## config.mk

```make
export PLATFORM = ihp-sg13g2
export DESIGN_NAME = sc_posregister_jug1
export DESIGN_NICKNAME = d
export VERILOG_FILES = /design/src/rtl/sc_posregister_jug1.sv
export SDC_FILE = /design/constraint.sdc
export NUM_CORES = 1
export LEC_CHECK = 0
export BUFFER_PORTS_ARGS = -buffer_cell sg13g2_buf_4
export CAP_MARGIN = 20
export CELL_PAD_IN_SITES_DETAIL_PLACEMENT = 1
export CELL_PAD_IN_SITES_GLOBAL_PLACEMENT = 1
export CORE_AREA = 20 20 83 86
export DETAILED_ROUTE_END_ITERATION = 8
export DIE_AREA = 0 0 103 106
export PLACE_DENSITY = 0.66
export SYNTH_ARGS = -nofsm -noshare
export SYNTH_HDL_FRONTEND = slang
export SYNTH_SLANG_ARGS = --single-unit
export TNS_END_PERCENT = 100
```

## constraint.sdc

```tcl
create_clock -name SC_PosREGISTER_JUG1_CLOCK_50 -period 1.95 [get_ports SC_PosREGISTER_JUG1_CLOCK_50]
set_input_delay 0.2925 -clock SC_PosREGISTER_JUG1_CLOCK_50 [delete_from_list [all_inputs] [get_ports SC_PosREGISTER_JUG1_CLOCK_50]]
set_output_delay 0.2925 -clock SC_PosREGISTER_JUG1_CLOCK_50 [all_outputs]
set_load 0.01 [all_outputs]
```

## src/rtl/sc_posregister_jug1.sv

```systemverilog
// -----------------------------------------------------------------------------
// sc_posregister_jug1
//
// Player-1 horizontal position register. The position is held as a one-hot
// column bus, and the row comparators consume that bus directly. Left moves the
// set bit toward the MSB and right moves it toward the LSB. Moves stop at the
// board edges and never wrap. A restart puts the player back on START_COL.
//
// Build option:
//   SC_PosREGISTER_JUG1_AUTOREPEAT_EN
//     defined   : a held button repeats its move every REPEAT_CYCLES clocks.
//     undefined : exactly one move per press; the repeat counter is not built.
//   The port list is identical in both builds.
//
// Ports:
//   SC_PosREGISTER_JUG1_CLOCK_50      in   1   system clock, rising edge
//   SC_PosREGISTER_JUG1_RESET_InHigh  in   1   asynchronous reset, active-high
//   SC_PosREGISTER_JUG1_left_InLow    in   1   left button, active-low (clean)
//   SC_PosREGISTER_JUG1_right_InLow   in   1   right button, active-low (clean)
//   SC_PosREGISTER_JUG1_enable        in   1   1 = moves allowed, 0 = frozen
//   SC_PosREGISTER_JUG1_restart       in   1   synchronous return to START_COL
//   SC_PosREGISTER_JUG1_posjug1_Out   out  DW  one-hot position (bit i = col i)
//   SC_PosREGISTER_JUG1_moved_Out     out  1   one-cycle strobe per move
//   SC_PosREGISTER_JUG1_edgeL_Out     out  1   position at bit DATAWIDTH-1
//   SC_PosREGISTER_JUG1_edgeR_Out     out  1   position at bit 0
//
// Timing: a press edge sampled at clock edge n updates the position and the
// moved strobe at that same edge. Both are therefore visible during cycle n+1.
// -----------------------------------------------------------------------------
module sc_posregister_jug1 #(
  parameter int DATAWIDTH     = 8,
  parameter int START_COL     = 3,
  parameter int REPEAT_CYCLES = 25000000
) (
  input  logic                 SC_PosREGISTER_JUG1_CLOCK_50,
  input  logic                 SC_PosREGISTER_JUG1_RESET_InHigh,
  input  logic                 SC_PosREGISTER_JUG1_left_InLow,
  input  logic                 SC_PosREGISTER_JUG1_right_InLow,
  input  logic                 SC_PosREGISTER_JUG1_enable,
  input  logic                 SC_PosREGISTER_JUG1_restart,
  output logic [DATAWIDTH-1:0] SC_PosREGISTER_JUG1_posjug1_Out,
  output logic                 SC_PosREGISTER_JUG1_moved_Out,
  output logic                 SC_PosREGISTER_JUG1_edgeL_Out,
  output logic                 SC_PosREGISTER_JUG1_edgeR_Out
);

  localparam logic [DATAWIDTH-1:0] START_POS = DATAWIDTH'(1) << START_COL;

  // Catch bad parameter sets at elaboration time instead of leaving a bus that is not one-hot.
  if (REPEAT_CYCLES < 2 || START_COL < 0 || START_COL >= DATAWIDTH) begin : g_bad_param
    $error("sc_posregister_jug1: illegal START_COL/REPEAT_CYCLES");
  end

  typedef enum logic {
    IDLE = 1'b0,
    HELD = 1'b1
  } state_e;

  wire clk = SC_PosREGISTER_JUG1_CLOCK_50;
  wire rst = SC_PosREGISTER_JUG1_RESET_InHigh;

  state_e               state_q, state_d;
  logic [DATAWIDTH-1:0] pos_q, pos_d;
  logic                 moved_q, moved_d;
  logic                 edge_l_q, edge_l_d;
  logic                 edge_r_q, edge_r_d;
  logic                 l_prev_q, l_prev_d;
  logic                 r_prev_q, r_prev_d;
  logic                 dir_left_q, dir_left_d;
  logic                 arm_q, arm_d;

`ifdef SC_PosREGISTER_JUG1_AUTOREPEAT_EN
  localparam int               CNT_W    = (REPEAT_CYCLES > 2) ? $clog2(REPEAT_CYCLES) : 1;
  localparam logic [CNT_W-1:0] CNT_LAST = CNT_W'(REPEAT_CYCLES - 1);
  logic [CNT_W-1:0]            cnt_q, cnt_d;
`endif

  logic l_lvl, r_lvl, l_edge, r_edge;
  logic held_lvl, opp_lvl;
  logic do_left, do_right;

  always_comb begin
    l_lvl      = ~SC_PosREGISTER_JUG1_left_InLow;
    r_lvl      = ~SC_PosREGISTER_JUG1_right_InLow;
    // Reset makes the history read as released. arm_q stays low until both
    // buttons have been seen released. Without it, a button held through reset
    // would look like a fresh press on the first clock after reset.
    l_edge     = l_lvl & ~l_prev_q & arm_q;
    r_edge     = r_lvl & ~r_prev_q & arm_q;
    held_lvl   = dir_left_q ? l_lvl : r_lvl;
    opp_lvl    = dir_left_q ? r_lvl : l_lvl;

    state_d    = state_q;
    pos_d      = pos_q;
    moved_d    = 1'b0;
    dir_left_d = dir_left_q;
    do_left    = 1'b0;
    do_right   = 1'b0;
    l_prev_d   = l_lvl;
    r_prev_d   = r_lvl;
    arm_d      = arm_q | (~l_lvl & ~r_lvl);
`ifdef SC_PosREGISTER_JUG1_AUTOREPEAT_EN
    cnt_d      = cnt_q;
`endif

    if (SC_PosREGISTER_JUG1_restart) begin
      // Any press edge in this cycle is dropped. The history above still updates.
      pos_d   = START_POS;
      state_d = IDLE;
`ifdef SC_PosREGISTER_JUG1_AUTOREPEAT_EN
      cnt_d   = '0;
`endif
    end else if (!SC_PosREGISTER_JUG1_enable) begin
      state_d = IDLE;
`ifdef SC_PosREGISTER_JUG1_AUTOREPEAT_EN
      cnt_d   = '0;
`endif
    end else begin
      case (state_q)
        IDLE: begin
          // Move only on a lone press. If both buttons are high, nothing moves.
          if (l_edge && !r_lvl) begin
            do_left    = 1'b1;
            dir_left_d = 1'b1;
            state_d    = HELD;
`ifdef SC_PosREGISTER_JUG1_AUTOREPEAT_EN
            cnt_d      = '0;
`endif
          end else if (r_edge && !l_lvl) begin
            do_right   = 1'b1;
            dir_left_d = 1'b0;
            state_d    = HELD;
`ifdef SC_PosREGISTER_JUG1_AUTOREPEAT_EN
            cnt_d      = '0;
`endif
          end
        end
        HELD: begin
          if (!held_lvl || opp_lvl) begin
            state_d = IDLE;
`ifdef SC_PosREGISTER_JUG1_AUTOREPEAT_EN
            cnt_d   = '0;
`endif
          end else begin
`ifdef SC_PosREGISTER_JUG1_AUTOREPEAT_EN
            if (cnt_q == CNT_LAST) begin
              cnt_d    = '0;
              do_left  = dir_left_q;
              do_right = ~dir_left_q;
            end else begin
              cnt_d = cnt_q + CNT_W'(1);
            end
`endif
          end
        end
        default: state_d = IDLE;
      endcase
    end

    // Clamp at the edges. A blocked move changes nothing and gives no strobe.
    if (do_left && !pos_q[DATAWIDTH-1]) begin
      pos_d   = pos_q << 1;
      moved_d = 1'b1;
    end else if (do_right && !pos_q[0]) begin
      pos_d   = pos_q >> 1;
      moved_d = 1'b1;
    end

    edge_l_d = pos_d[DATAWIDTH-1];
    edge_r_d = pos_d[0];
  end

  always_ff @(posedge clk or posedge rst) begin
    if (rst) begin
      state_q    <= IDLE;
      pos_q      <= START_POS;
      moved_q    <= 1'b0;
      edge_l_q   <= START_POS[DATAWIDTH-1];
      edge_r_q   <= START_POS[0];
      l_prev_q   <= 1'b0;
      r_prev_q   <= 1'b0;
      dir_left_q <= 1'b0;
      arm_q      <= 1'b0;
    end else begin
      state_q    <= state_d;
      pos_q      <= pos_d;
      moved_q    <= moved_d;
      edge_l_q   <= edge_l_d;
      edge_r_q   <= edge_r_d;
      l_prev_q   <= l_prev_d;
      r_prev_q   <= r_prev_d;
      dir_left_q <= dir_left_d;
      arm_q      <= arm_d;
    end
  end

`ifdef SC_PosREGISTER_JUG1_AUTOREPEAT_EN
  always_ff @(posedge clk or posedge rst) begin
    if (rst) cnt_q <= '0;
    else     cnt_q <= cnt_d;
  end
`endif

  assign SC_PosREGISTER_JUG1_posjug1_Out = pos_q;
  assign SC_PosREGISTER_JUG1_moved_Out   = moved_q;
  assign SC_PosREGISTER_JUG1_edgeL_Out   = edge_l_q;
  assign SC_PosREGISTER_JUG1_edgeR_Out   = edge_r_q;

endmodule
```

==> flow_summary.yaml <==
layout:
  final_common_cell: "buf_4"
  drive_above_1_share: 0.2989
  multi_input_area_um2: 440.9
  layout.nets: 95
  fin_cells: 87
  finalCoreUtilization: 0.3875
  syn_to_final_growth_pct: 18.53
  final_cell_area_mm2: 0.001462
  diodes: 0
  final_cell_mix: "16 x buf_4, 14 x dfrbpq_1, 11 x o21ai_1, 10 x inv_1"
  regArea_um2: 685.8
  nFillCells: 264
global_route:
  grt_pass1_vias: 561
  overflow: 0
  grt_usage: 0.03044
  grt_pass1_wl_mm: 3.535
  antenna_found_initial: 0
  grt_max_degree: 9
drt:
  drt_iter0_drc: 16
  metal2_length_mm: 1.248
  vias_per_cell: 5.770
  first_pass_iters: 4
  wl_metal3_um: 926
  wl_mm: 2.178
  drc: 0
  antenna_left: 0
  num_vias: 502
  avgRoutedWirePerCell_um: 25.03
  wl_metal4_um: 3
  top_layer: "Metal4"
placement:
  placed_area_mm2: 0.001435
  dp_cells: 84
  place_congestion: 0.4734
  io_buffer_count: 16
  hpwl_mm: 1.733
timing:
  fin_worst_skew_ns: 0.008119
  drv_fanout: 0
  finalHoldViolCount: 0
  setup_viol_count_final: 0
  finalSetupTns_ns: 0
  slew_headroom: 0.9098
  period_needed_ns: 1.041
  max_freq_mhz: 960.5
  max_slew.worst_pin.slew_ns: 0.2262
  drv_slew: 0
  finalCritPeriodShare: 0.5339
  rsz0062_at_grt: "false"
yosys:
  ys_seq_elements: 14
  synth.avg_cell_area_um2: 17.88
  ys_warn_count: 1
  synthCells: 69
  synthSimpleGateAreaFrac: 0.1956
  yosys.area.top_type: "dfrbpq_1"
  syn-cell-area_mm2: 0.001234
  synth_area_leaders: "dfrbpq_1 56%, o21ai_1 8.1%, inv_1 4.4%"
  ys_types: 21
  synth_mux_area_frac: 0.01471
  synth_comb_area_leader: "simple AND/OR/NAND/NOR gates"
  synth_top_area_frac: 0.5560
  seq_area_frac_synth: 0.5560
  synthXorXnorAreaFrac: 0
  synth_compound_gate_area_share: 0.1469
  synth.net_count: 75
critical_path:
  path_buf_inv: 1
  crit_fanout: 7
  cp_slowest_cell: "nor4_2"
  crit_family: "simple AND/OR/NAND/NOR gates"
  start_kind: "register"
  worstSetupPathType: "register to register"
  path_cells: "nand2b_2 -> nor4_2 -> buf_1 -> a221oi_1 -> nor2b_1"
  cp_data_arrival_time_ns: 1.12
  cpPeakStageDelay_ns: 0.24
  endpoint_kind: "register"
  crit_required_ns: 2.03
floorplanning:
  dieArea_mm2: 0.01092
  die_h_um: 106
  rows: 16
  initial_core_util: 0.3269
  pin_count: 17
  die_w_um: 103
  core_area_mm2: 0.003774
  taps: 0
clocking:
  clkTransAtPathRegs_ns: 0.08
  ctsHoldBuffers: 0
  htree_levels: 1
  clock_path_buffers: 2
  clock_latency_ns: 0.18
  cts_setup_buffers: 0
  clkSinkCount: 14
  cts_tree: "done"
  cts_root_buffer: "buf_2"
  cts-resized-gates: 0
  cts_buffers: 3
power:
  power.density_mw_per_mm2: 349.0
  leakage_nw: 145.8
  ir_worst_vdd_mv: 1.296
outcome:
  status: "complete, no violations"
run:
  cap_violations: 0
min_path:
  hold_path.class: "primary input to register"
-- metal layers --
metal | GRT usage | vias up
Metal1 | - | 280
Metal2 | 0.08138 | 220
Metal3 | 0.04575 | 2
Metal4 | 0 | 0
Metal5 | 0 | -
-- synthesized netlist by cell type, drive strengths merged --
| cell | count |
|---|---|
| o21ai | 11 |
| or3 | 1 |
| or2 | 4 |
| nor4 | 2 |
| dfrbpq | 14 |
| nand4 | 1 |
| a22oi | 5 |
| nand2 | 5 |
| nand3b | 1 |
| mux2 | 1 |
| inv | 10 |
| nand2b | 5 |
| nor2b | 1 |
| nor3 | 2 |
| a21o | 1 |
| a221oi | 1 |
| buf | 4 |
-- sequential cells by signal, indices dropped and copies added (netlist names) --
signal and count:
l_prev_q 1, SC_PosREGISTER_JUG1_moved_Out 1, arm_q 1, SC_PosREGISTER_JUG1_posjug1_Out 8
r_prev_q 1, state_q 1, dir_left_q 1
-- stage by stage --
stage	power, mW	hold slack [ns]	worst slack, ns
5_1_grt	0.5274	0.2396	0.8073
6_report	0.5104	0.2499	0.9089
2_1_floorplan	0.4150	0.2718	0.9621
4_1_cts	0.5144	0.2428	0.8948
3_3_place_gp	0.4301	0.2868	0.7368
3_5_place_dp	0.4307	0.2929	0.7207
-- power breakdown --
part	internal [mW]	switching, mW	total, mW
Combinational	0.0170	0.0179	0.0349
Sequential	0.384	0.00240	0.387
Clock	0.0311	0.0576	0.0889
-- worst paths after layout --
| kind | from | to | slack [ns] | cells past startpoint |
|---|---|---|---|---|
| max | state_q | SC_PosREGISTER_JUG1_posjug1_Out[3] | 0.91 | 5 |
| min | SC_PosREGISTER_JUG1_left_InLow | l_prev_q | 0.25 | 2 |
| max reg2reg | state_q | SC_PosREGISTER_JUG1_posjug1_Out[3] | 0.91 | 5 |
| min reg2reg | arm_q | arm_q | 0.31 | 1 |
| max in group asynchronous | SC_PosREGISTER_JUG1_RESET_InHigh | SC_PosREGISTER_JUG1_posjug1_Out[0] | 1.20 | 3 |
| min in group asynchronous | SC_PosREGISTER_JUG1_RESET_InHigh | SC_PosREGISTER_JUG1_posjug1_Out[7] | 0.46 | 2 |
-- area by class of cell --
class,count,area share
clock buffer,3,0.01861
sequential,14,0.4690
multi-input combinational,41,0.3015
inverter,10,0.03722
timing repair buffer,19,0.1737
-- cells by family after synthesis --
kind of cell	after synthesis
AND/OR/NAND/NOR	22
AO/OA/AOI/OAI	18
flip-flops	14
buffers and inverters	14
multiplexers	1
(Power assumes the default switching activity.)
